$ cat src/rtl/multu_hilo_pkg.sv
// Shared definitions for the MULTU/HI/LO unit: the control codes coming from
// the ALU control stage and the sequencer state encoding.
package multu_hilo_pkg;

  localparam logic [5:0] SIG_MULTU   = 6'b011001;
  localparam logic [5:0] SIG_HILO_WR = 6'b111111;
  localparam logic [5:0] SIG_MFHI    = 6'b010000;
  localparam logic [5:0] SIG_MFLO    = 6'b010010;

  typedef enum logic [1:0] {
    ST_IDLE = 2'd0,
    ST_RUN  = 2'd1,
    ST_DONE = 2'd2
  } state_e;

  // Decides the value the read port should present for a given control code.
  function automatic logic [1:0] read_sel(input logic [5:0] sig);
    logic [1:0] sel;
    sel = 2'b00;
    if (sig == SIG_MFHI) sel = 2'b01;
    else if (sig == SIG_MFLO) sel = 2'b10;
    return sel;
  endfunction

endpackage

$ cat src/rtl/multu_hilo_mult_step.sv
// One shift-add step of the unsigned multiplier. The upper half of the
// partial product accumulates the multiplicand when the current multiplier
// bit (prod[0]) is set; the 33-bit sum shifts right together with the lower
// half, so the carry out of the add lands in the top bit and is never lost.
module mult_step #(
  parameter int WIDTH = 32
) (
  input  logic [2*WIDTH-1:0] prod_i,
  input  logic [WIDTH-1:0]   mcand_i,
  output logic [2*WIDTH-1:0] prod_o
);

  logic [WIDTH-1:0] addend;
  logic [WIDTH:0]   sum;

  // Conditional add of the multiplicand followed by the right shift.
  always_comb begin
    addend = prod_i[0] ? mcand_i : '0;
    sum    = {1'b0, prod_i[2*WIDTH-1:WIDTH]} + {1'b0, addend};
    prod_o = {sum, prod_i[WIDTH-1:1]};
  end

endmodule

$ cat src/rtl/multu_hilo.sv
// Sequential unsigned multiplier with HI/LO result registers. A MULTU code
// loads the operands and starts a self-timed run of WIDTH shift-add steps;
// the finished product is only committed to HI/LO once the HiLo-open code has
// been seen (either during the run, remembered in pend, or while waiting in
// DONE). MFHI/MFLO read the committed HI/LO through a registered port.
module multu_hilo
  import multu_hilo_pkg::*;
#(
  parameter int WIDTH = 32,
  parameter int CNT_W = 6
) (
  input  logic             clk,
  input  logic             reset,
  input  logic [5:0]       Signal,
  input  logic [WIDTH-1:0] dataA,
  input  logic [WIDTH-1:0] dataB,
  output logic             busy,
  output logic             done,
  output logic             hilo_vld,
  output logic [WIDTH-1:0] hi,
  output logic [WIDTH-1:0] lo,
  output logic [WIDTH-1:0] dataOut
);

  localparam logic [CNT_W-1:0] LAST_STEP = CNT_W'(WIDTH - 1);

  state_e               state_q, state_d;
  logic [2*WIDTH-1:0]   prod_q, prod_d;
  logic [WIDTH-1:0]     mcand_q, mcand_d;
  logic [CNT_W-1:0]     cnt_q, cnt_d;
  logic                 pend_q, pend_d;
  logic [WIDTH-1:0]     hi_q, hi_d;
  logic [WIDTH-1:0]     lo_q, lo_d;
  logic                 done_q, done_d;
  logic                 vld_q, vld_d;
  logic [WIDTH-1:0]     data_out_q, data_out_d;
  logic [2*WIDTH-1:0]   step_prod;

  mult_step #(
    .WIDTH (WIDTH)
  ) u_step (
    .prod_i  (prod_q),
    .mcand_i (mcand_q),
    .prod_o  (step_prod)
  );

  // Next-state logic: sequencer, step counter, commit of HI/LO and read port.
  always_comb begin
    state_d    = state_q;
    prod_d     = prod_q;
    mcand_d    = mcand_q;
    cnt_d      = cnt_q;
    pend_d     = pend_q;
    hi_d       = hi_q;
    lo_d       = lo_q;
    done_d     = 1'b0;
    vld_d      = vld_q;

    // Reads see the committed registers, so a same-edge commit returns old data.
    unique case (read_sel(Signal))
      2'b01:   data_out_d = hi_q;
      2'b10:   data_out_d = lo_q;
      default: data_out_d = '0;
    endcase

    unique case (state_q)
      ST_IDLE: begin
        if (Signal == SIG_MULTU) begin
          mcand_d = dataA;
          prod_d  = {{WIDTH{1'b0}}, dataB};
          cnt_d   = '0;
          pend_d  = 1'b0;
          state_d = ST_RUN;
        end
      end
      ST_RUN: begin
        prod_d = step_prod;
        cnt_d  = cnt_q + CNT_W'(1);
        if (Signal == SIG_HILO_WR) pend_d = 1'b1;
        if (cnt_q == LAST_STEP) state_d = ST_DONE;
      end
      ST_DONE: begin
        if (pend_q || (Signal == SIG_HILO_WR)) begin
          hi_d    = prod_q[2*WIDTH-1:WIDTH];
          lo_d    = prod_q[WIDTH-1:0];
          done_d  = 1'b1;
          vld_d   = 1'b1;
          pend_d  = 1'b0;
          state_d = ST_IDLE;
        end else if (Signal == SIG_MULTU) begin
          mcand_d = dataA;
          prod_d  = {{WIDTH{1'b0}}, dataB};
          cnt_d   = '0;
          pend_d  = 1'b0;
          state_d = ST_RUN;
        end
      end
      default: state_d = ST_IDLE;
    endcase
  end

  // State register with synchronous reset; a reset mid-run simply abandons it.
  always_ff @(posedge clk) begin
    if (reset) begin
      state_q    <= ST_IDLE;
      prod_q     <= '0;
      mcand_q    <= '0;
      cnt_q      <= '0;
      pend_q     <= 1'b0;
      hi_q       <= '0;
      lo_q       <= '0;
      done_q     <= 1'b0;
      vld_q      <= 1'b0;
      data_out_q <= '0;
    end else begin
      state_q    <= state_d;
      prod_q     <= prod_d;
      mcand_q    <= mcand_d;
      cnt_q      <= cnt_d;
      pend_q     <= pend_d;
      hi_q       <= hi_d;
      lo_q       <= lo_d;
      done_q     <= done_d;
      vld_q      <= vld_d;
      data_out_q <= data_out_d;
    end
  end

  assign busy     = (state_q == ST_RUN);
  assign done     = done_q;
  assign hilo_vld = vld_q;
  assign hi       = hi_q;
  assign lo       = lo_q;
  assign dataOut  = data_out_q;

endmodule

$ cat config.mk
export PLATFORM = ihp-sg13g2
export DESIGN_NAME = multu_hilo
export DESIGN_NICKNAME = d
export VERILOG_FILES = /design/src/rtl/multu_hilo_pkg.sv /design/src/rtl/multu_hilo_mult_step.sv /design/src/rtl/multu_hilo.sv
export SDC_FILE = /design/constraint.sdc
export NUM_CORES = 1
export LEC_CHECK = 0
export BUFFER_PORTS_ARGS = -buffer_cell sg13g2_buf_2
export CAP_MARGIN = 20
export CORE_UTILIZATION = 45
export DETAILED_ROUTE_END_ITERATION = 12
export PLACE_DENSITY = 0.71
export SYNTH_ARGS = -nofsm -noshare
export SYNTH_HDL_FRONTEND = slang
export SYNTH_SLANG_ARGS = --single-unit
$ cat constraint.sdc
create_clock -name clk -period 4.1 [get_ports clk]
set_input_delay 0.41 -clock clk [delete_from_list [all_inputs] [get_ports clk]]
set_output_delay 0.41 -clock clk [all_outputs]
set_load 0.02 [all_outputs]
==> impl_metrics.json, run 1 <==
{
  "vias_per_cell": 5.69,
  "crit_arrival_ns": 2.82,
  "antenna_cells": 0,
  "insertion_delay_ns": 0.30,
  "clock-sinks": 203,
  "via_count": 10900,
  "die_area_sq_um": 64400,
  "initial_utilization_pct": 45.8,
  "tightest_slew_ns": 0.451,
  "wire_per_inst_um": 24.1,
  "gp_congestion": 0.549,
  "p_sw_share_pct": 14.9,
  "syn_inst": 1523,
  "cts-root-buf": "buf_8",
  "drc": 0,
  "synth_most_common_cell": "nand2_1",
  "cp-start-kind": "flip-flop",
  "finalSetupTns_ns": 0,
  "drtIter0Drc": 519,
  "final.period_utilization_pct": 64.3,
  "drv_cap": 0,
  "num_rows": 57,
  "cts_made_buffers": 31,
  "run_status": "finished, final reports clean",
  "drtAntennaViolNets": 0,
  "period_needed_ns": 2.64,
  "cts_setup_buffers": 0,
  "powerDensity_nw_per_um2": 175,
  "well_tap_count": 0,
  "cts-htree-levels": 2,
  "synth_area_leader_cell": "dfrbpq_1",
  "syn_avg_cell_area_sq_um": 14.1,
  "yosys-top-cells-count": "nand2_1, a21oi_1, dfrbpq_1",
  "ys_warn_count": 1,
  "cts.hold.buffers_added": 0,
  "hpwl_mm": 37.3,
  "grt_overflow_total": 0,
  "drv_slew": 0,
  "path_clk_slew_ns": 0.03,
  "gr-usage-all-layers_pct": 9.28,
  "area_growth_pct": 19.4,
  "synth-seq-area-share_pct": 46.2,
  "grt_max_degree": 9,
  "critPathRequiredTime_ns": 4.28,
  "cts_resized": 0,
  "hold_viol": 0,
  "synth.top_cell.area_share_pct": 46.2,
  "grt_pass1_vias": 10800,
  "end_kind": "flip-flop",
  "drive_above_1_share_pct": 11.2,
  "path_max_fanout": 8,
  "grt_first_pass_wirelength_mm": 73.0,
  "synth_area_sq_um": 21500,
  "relSlewSlack_pct": 82.0,
  "core_area_sq_um": 47100,
  "drv_fanout": 0,
  "seq_power_share_pct": 59.8,
  "ys.flop_type": "dfrbpq_1",
  "antenna_found_initial": 0,
  "wirelength_mm": 46.3,
  "power_uw": 4500,
  "synth_area_leaders": "dfrbpq_1, nand2_1, a21oi_1",
  "worstRegToRegCells": 16,
  "hp-class": "in -> reg",
  "synth_cell_types": 37,
  "ir_drop_uv": 4460,
  "r2r_slack_ns": 1.46,
  "p_switching_uw": 670,
  "max_freq_mhz": 379,
  "clock-skew-final_ns": 0.00811,
  "cts_tree": "built",
  "ios": 171,
  "rsz0062_at_grt": "false",
  "power_frac_comb_pct": 2.2,
  "portBuffers": 170,
  "hold_path_depth": 3,
  "setup_violations": 0,
  "p_leak_uw": 1.42,
  "clkPwrFrac_pct": 38.0,
  "die_y_um": 254,
  "ys_seq_elements": 203,
  "clk_path_buf_depth": 3,
  "die_w_um": 254,
  "firstDrtPassIters": 5,
  "cellInternalPower_uw": 3830,
  "critPathKind": "reg -> reg",
  "final_nets": 1992
}
## layer usage
metal	routed length, um	GRT usage [%]	share of wire, %
Metal2	24900	23.7	54
Metal3	19800	14.2	43
Metal4	1610	0.229	3.5
Metal5	3	0	0.0065
## cell families (layout without fill, tap and decap cells)
| family | Yosys count | in the layout | synth area share [%] |
|---|---|---|---|
| flops | 203 | 203 | 46.2 |
| other cells | 1 | 203 | 0.0337 |
| compound gates | 402 | 402 | 17.8 |
| buf+inv | 180 | 376 | 6.76 |
| mux | 2 | 2 | 0.168 |
| simple gates | 682 | 682 | 25.5 |
| xor+xnor | 53 | 53 | 3.57 |
## state kept, by name (all words and copies together) (netlist names)
| register | cells |
|---|---|
| cnt_q | 6 |
| dataOut | 32 |
| done | 1 |
| hi | 32 |
| hilo_vld | 1 |
| lo | 32 |
| mcand_q | 32 |
| pend_q | 1 |
| prod_q | 64 |
| state_q | 2 |
## final timing paths
| check | start | to |
|---|---|---|
| worst max register to register | prod_q[0]$_SDFFE_PP0P_ | prod_q[62]$_SDFFE_PP0P_ |
| worst max-delay path | prod_q[0]$_SDFFE_PP0P_ | prod_q[62]$_SDFFE_PP0P_ |
| worst min register to register | hilo_vld$_SDFFE_PP0P_ | hilo_vld$_SDFFE_PP0P_ |
| worst min-delay path | dataA[25] | mcand_q[25]$_SDFFE_PP0P_ |
## power groups by stage
stage,logic (uW),registers [uW],clock network (uW)
global route,112,2690,1800
detailed placement,94.5,2720,0
global placement,93.8,2720,0
CTS,94.8,2690,1730
floorplan,54.8,2710,0
finish,97.8,2690,1710
## per-stage QoR
stage	utilization [%]	worst slack (ns)	instances	hold WS (ns)	area, sq um
final	54.7	1.46	1921	0.275	25700
after global routing	54.7	1.22	1921	0.245	25700
after CTS	54.7	1.49	1921	0.254	25700
after detailed placement	51.6	1.52	1887	0.287	24300
after global placement	51.6	1.62	1887	0.282	24300
after floorplan	-	2.30	1725	0.284	23000
## cell usage in the layout (no fill, tap or decap), types with 29 or more instances in the layout
cell type,netlist,layout
buf_1,120,139
o21ai_1,72,72
nand3_1,48,48
buf_16,1,29
dfrbpq_1,203,203
nand2_1,345,345
and2_1,57,57
inv_1,29,29
tiehi,1,203
xnor2_1,39,39
buf_2,17,172
nor2_1,125,125
a21oi_1,272,272
## final cells by class
class | count | area, sq um
Clock buffer | 34 | 1430
Tie cell | 203 | 1470
Fill cell | 2797 | 21300
Timing Repair Buffer | 311 | 2570
Multi-Input combinational cell | 1139 | 10100
Inverter | 31 | 172
Sequential cell | 203 | 9940
## worst max-delay path: stages (launching register included)
cell and delay, ns:
dfrbpq_1 0.21, buf_1 0.14, buf_1 0.15, buf_1 0.18
buf_1 0.17, buf_1 0.19, buf_1 0.20, buf_1 0.19
a21oi_1 0.10, nor3_1 0.13, o21ai_1 0.10, a221oi_1 0.15
a21o_2 0.16, a21oi_2 0.07, a22oi_1 0.18, nand4_1 0.15
nand4_1 0.07
Note: power is estimated with default switching activity, not from simulation.
==> run 2: changes to the inputs <==
- PLACE_DENSITY: 0.71 -> 0.73
- clock period: 4.1 -> 2.38 ns (I/O delays scaled with it)
==> run 2 against run 1 <==
  * Highest routed layer unchanged
  * Setup slack got worse by 1.3 ns
  * Wire length increased by 0.71%
  * Clock power is 72% higher
==> impl_metrics.json, run 2 (same netlist as run 1, synthesis figures left out) <==
{
  "placed_cell_area_sq_um": 24300,
  "drc": 0,
  "cts.hold.buffers_added": 0,
  "cts-htree-levels": 2,
  "vias_per_cell": 5.74,
  "cts_made_buffers": 31,
  "drv_fanout": 0,
  "grt_overflow_total": 0,
  "insertion_delay_ns": 0.30,
  "relSlewSlack_pct": 84.0,
  "grt_pass1_vias": 10800,
  "die_area_sq_um": 64400,
  "wl_metal4_mm": 1.48,
  "r2r_slack_ns": 0.21,
  "cts_resized": 0,
  "p_leak_uw": 1.43,
  "layout_commonest_cell": "nand2_1",
  "die_y_um": 254,
  "wirelength_mm": 46.6,
  "drv_slew": 0,
  "ir_drop_uv": 7250,
  "drv_cap": 0,
  "rsz0062_at_grt": "false",
  "path_max_fanout": 8,
  "portBuffers": 170,
  "drtAntennaViolNets": 0,
  "hold_viol": 0,
  "clock-skew-final_ns": 0.00677,
  "hold_slack_ns": 0.104,
  "tightest_slew_ns": 0.402,
  "finalSetupTns_ns": 0,
  "gr-usage-all-layers_pct": 9.29,
  "final.period_utilization_pct": 91.3,
  "wl_metal2_mm": 25.0,
  "cts-root-buf": "buf_8",
  "path_clk_slew_ns": 0.03,
  "antenna_found_initial": 0,
  "hpwl_mm": 37.4,
  "clock-sinks": 203,
  "final_design_area_no_fill_sq_um": 25800,
  "cp-start-kind": "flip-flop",
  "grt_first_pass_wirelength_mm": 72.6,
  "top_register": "prod_q",
  "final_cell_mix": "nand2_1, a21oi_1, dfrbpq_1, tiehi, buf_2",
  "num_rows": 57,
  "end_kind": "flip-flop",
  "drive_above_1_share_pct": 11.5,
  "gp_congestion": 0.554,
  "via_count": 11100,
  "powerDensity_nw_per_um2": 300,
  "power_uw": 7740,
  "ios": 171,
  "cts_tree": "built",
  "well_tap_count": 0,
  "run_status": "finished, final reports clean",
  "firstDrtPassIters": 5,
  "final_nets": 1997,
  "die_w_um": 254,
  "crit_arrival_ns": 2.36,
  "wl_metal3_mm": 20.1,
  "critPathKind": "reg -> reg",
  "cts_setup_buffers": 0,
  "area_growth_pct": 19.7,
  "initial_utilization_pct": 45.8,
  "antenna_cells": 0,
  "clk_path_buf_depth": 3,
  "critPathRequiredTime_ns": 2.57,
  "wire_per_inst_um": 24.2,
  "period_needed_ns": 2.17,
  "grt_max_degree": 9,
  "core_area_sq_um": 47100,
  "max_freq_mhz": 460,
  "hp-class": "in -> reg",
  "drtIter0Drc": 584,
  "largest_reg_flops": 64,
  "setup_violations": 0
}
[run 2: cell type report]
class | instances | area (sq um)
tie | 203 | 1470
sequential | 203 | 9940
inverter | 31 | 172
fill | 2735 | 21300
multi-input combinational | 1139 | 10100
clock buffer | 34 | 1430
timing repair buffer | 316 | 2620
[run 2: worst max-delay path, stage by stage, from the launching register on]
cell and delay (ns):
dfrbpq_1 0.26, buf_2 0.16, buf_1 0.14, buf_1 0.19, nand2_1 0.09, xnor2_1 0.14, nor3_1 0.16, and3_1 0.17
o21ai_1 0.13, a21oi_1 0.14, or3_1 0.11, nand3_1 0.10, mux2_1 0.15, a21o_1 0.11
[run 2: routing by layer]
metal | global-route usage (%) | part of all wire, % | up-vias
Metal1 | - | - | 5853
Metal2 | 23.7 | 54 | 4957
Metal3 | 14.3 | 43 | 246
Metal4 | 0.121 | 3.2 | 4
Metal5 | 0 | 0.043 | -
[run 2: power breakdown]
group / total [uW] / internal, uW / switching (uW)
Sequential: 4640 / 4630 / 6.51
Combinational: 167 / 50.0 / 117
Clock: 2940 / 1910 / 1020
Total: 7740 / 6590 / 1150
[run 2: path summary, 6_finish.rpt]
path	start	endpoint	cells past startpoint
worst max-delay path	prod_q[0]$_SDFFE_PP0P_	prod_q[57]$_SDFFE_PP0P_	13
worst min-delay path	dataA[6]	mcand_q[6]$_SDFFE_PP0P_	3
worst max register to register	prod_q[0]$_SDFFE_PP0P_	prod_q[57]$_SDFFE_PP0P_	13
worst min register to register	hilo_vld$_SDFFE_PP0P_	hilo_vld$_SDFFE_PP0P_	2
[run 2: metrics by stage]
step	std cells	util, %	worst slack (ns)
4_1_cts	1922	54.7	0.139
3_3_place_gp	1888	51.7	0.238
5_1_grt	1926	54.8	0.00950
2_1_floorplan	1725	-	0.585
6_report	1926	54.8	0.207
3_5_place_dp	1888	51.7	0.151
==> run 3: changes to the inputs <==
- CORE_MARGIN: not set -> 20
==> run 3 against run 2 <==
  * Flip-flop and latch count unchanged
  * Power increased by 0.12%
  * Sequential power about the same
  * Largest power group unchanged
  * Clock skew decreased by 0.0017 ns
  * Global-route usage about the same
  * Sequential share of layout area about the same
  * Critical endpoint unchanged
  * Largest cell class unchanged
  * Die area increased by 4.0%
  * Highest routed layer is now Metal4
  * Count of clock-buffer cells in the layout unchanged
  * Fmax decreased by 1.8%
==> impl_metrics.json, run 3 (same netlist as run 1, synthesis figures left out) <==
{
  "drtIter0Drc": 500,
  "setup_ws_ns": 0.166,
  "p_leak_uw": 1.43,
  "r2r_start": "prod_q[0]$_SDFFE_PP0P_",
  "largest_reg_flops": 64,
  "ios": 171,
  "drv_cap": 0,
  "antenna_cells": 0,
  "dp.cells": 1894,
  "rsz0062_at_grt": "false",
  "worstRegToRegCells": 12,
  "grt_first_pass_wirelength_mm": 74.0,
  "setup_violations": 0,
  "num_rows": 57,
  "core_area_sq_um": 47100,
  "hold_viol": 0,
  "initial_utilization_pct": 45.8,
  "clock-skew-final_ns": 0.00507,
  "drc": 0,
  "max_freq_mhz": 452,
  "hold_path_depth": 3,
  "wirelength_mm": 47.4,
  "cts_made_buffers": 31,
  "drv_fanout": 0,
  "hold_start": "dataA[31]",
  "hp-class": "in -> reg",
  "portBuffers": 170,
  "r2r_slack_ns": 0.17,
  "cts-htree-levels": 2,
  "well_tap_count": 0,
  "layout_commonest_cell": "nand2_1",
  "insertion_delay_ns": 0.31,
  "path_max_fanout": 8,
  "rr_endpoint": "prod_q[57]$_SDFFE_PP0P_",
  "instances_no_fill": 1928,
  "path_clk_slew_ns": 0.03,
  "firstDrtPassIters": 7,
  "final_design_area_no_fill_sq_um": 25800,
  "critPathRequiredTime_ns": 2.57,
  "fillers": 2756,
  "powerDensity_nw_per_um2": 300,
  "grt_overflow_total": 0,
  "crit_arrival_ns": 2.40,
  "final.period_utilization_pct": 93.0,
  "via_count": 11000,
  "die_w_um": 259,
  "relSlewSlack_pct": 83.2,
  "die_area_sq_um": 67000,
  "grt_pass1_vias": 11000,
  "finalSetupTns_ns": 0,
  "vias_per_cell": 5.72,
  "area_growth_pct": 19.8,
  "cts_tree": "built",
  "cts.hold.buffers_added": 0,
  "place_worst_setup_slack_ns": 0.202,
  "hold_end": "mcand_q[31]$_SDFFE_PP0P_",
  "hpwl_mm": 38.2,
  "drv_slew": 0,
  "die_y_um": 259,
  "drive_above_1_share_pct": 11.5,
  "critPathKind": "reg -> reg",
  "ir_drop_uv": 14300,
  "end_kind": "flip-flop",
  "cts-root-buf": "buf_8",
  "top_register": "prod_q",
  "clock-sinks": 203,
  "run_status": "finished, final reports clean",
  "final_cell_mix": "nand2_1, a21oi_1, dfrbpq_1, tiehi, buf_2",
  "cp-start-kind": "flip-flop",
  "placed_cell_area_sq_um": 24400,
  "grt_max_degree": 9,
  "final_nets": 1999,
  "drtAntennaViolNets": 0,
  "gp_congestion": 0.517,
  "tightest_slew_ns": 0.421,
  "antenna_found_initial": 0,
  "period_needed_ns": 2.21,
  "gr-usage-all-layers_pct": 9.26,
  "wire_per_inst_um": 24.6,
  "clk_path_buf_depth": 3
}
==> run 3: changes by cell type in the layout (fill, tap and decap cells not counted) <==
cell   previous run  this run
buf_4             1         0
buf_8             5         6
buf_1           138       140
==> run 3: what timing repair did <==
item | CTS | global route
endpoints found under the setup margin | 0 | 1
gates resized for setup | 0 | 1
setup buffers | 0 | 0
==> run 3: stage by stage <==
step	total power (uW)	hold slack, ns	utilization, %
2_1_floorplan	4770	0.284	-
3_3_place_gp	4840	0.282	51.8
3_5_place_dp	4840	0.288	51.8
4_1_cts	7770	0.0802	54.8
5_1_grt	7910	0.0683	54.8
6_report	7750	0.103	54.8
==> run 3: worst max path at each step <==
| stage | depth (start not counted) | endpoint | start | slack, ns |
|---|---|---|---|---|
| final | 12 | prod_q[57]$_SDFFE_PP0P_ | prod_q[0]$_SDFFE_PP0P_ | 0.17 |
| after detailed placement | 12 | prod_q[57]$_SDFFE_PP0P_ | prod_q[0]$_SDFFE_PP0P_ | 0.20 |
| after global placement | 12 | prod_q[57]$_SDFFE_PP0P_ | prod_q[0]$_SDFFE_PP0P_ | 0.27 |
| after floorplan | 12 | prod_q[46]$_SDFFE_PP0P_ | prod_q[32]$_SDFFE_PP0P_ | 0.58 |
| after global routing | 12 | prod_q[57]$_SDFFE_PP0P_ | prod_q[0]$_SDFFE_PP0P_ | 0.03 |
| after CTS | 12 | prod_q[57]$_SDFFE_PP0P_ | prod_q[0]$_SDFFE_PP0P_ | 0.18 |
==> run 3: cell type report <==
class	instances	area, sq um	area share, %
Tie cell	203	1470	5.71
Multi-Input combinational cell	1139	10100	39.3
Inverter	31	172	0.668
Clock buffer	34	1430	5.55
Sequential cell	203	9940	38.5
Timing Repair Buffer	318	2650	10.3
==> run 3: power by group <==
| part | total, uW | switching [uW] | internal, uW |
|---|---|---|---|
| Sequential | 4640 | 6.70 | 4630 |
| Clock | 2950 | 1030 | 1910 |
| Combinational | 166 | 115 | 50.9 |
==> run 3: critical path, stage by stage, from the launching register on <==
cell and delay, ns:
dfrbpq_1 0.27, buf_1 0.18, buf_1 0.19, a21oi_1 0.10, or4_1 0.22, or4_1 0.23, a21oi_2 0.12, o21ai_1 0.19
a21oi_1 0.15, or3_1 0.11, nand3_1 0.09, mux2_1 0.14, a21o_1 0.10
==> run 3: per-layer routing <==
layer / global-route usage, % / wire [um] / vias up
Metal4: 0 / 1430 / 0
Metal5: 0 / 0 / -
Metal3: 14.4 / 20700 / 249
Metal1: - / - / 5841
Metal2: 23.6 / 25200 / 4936
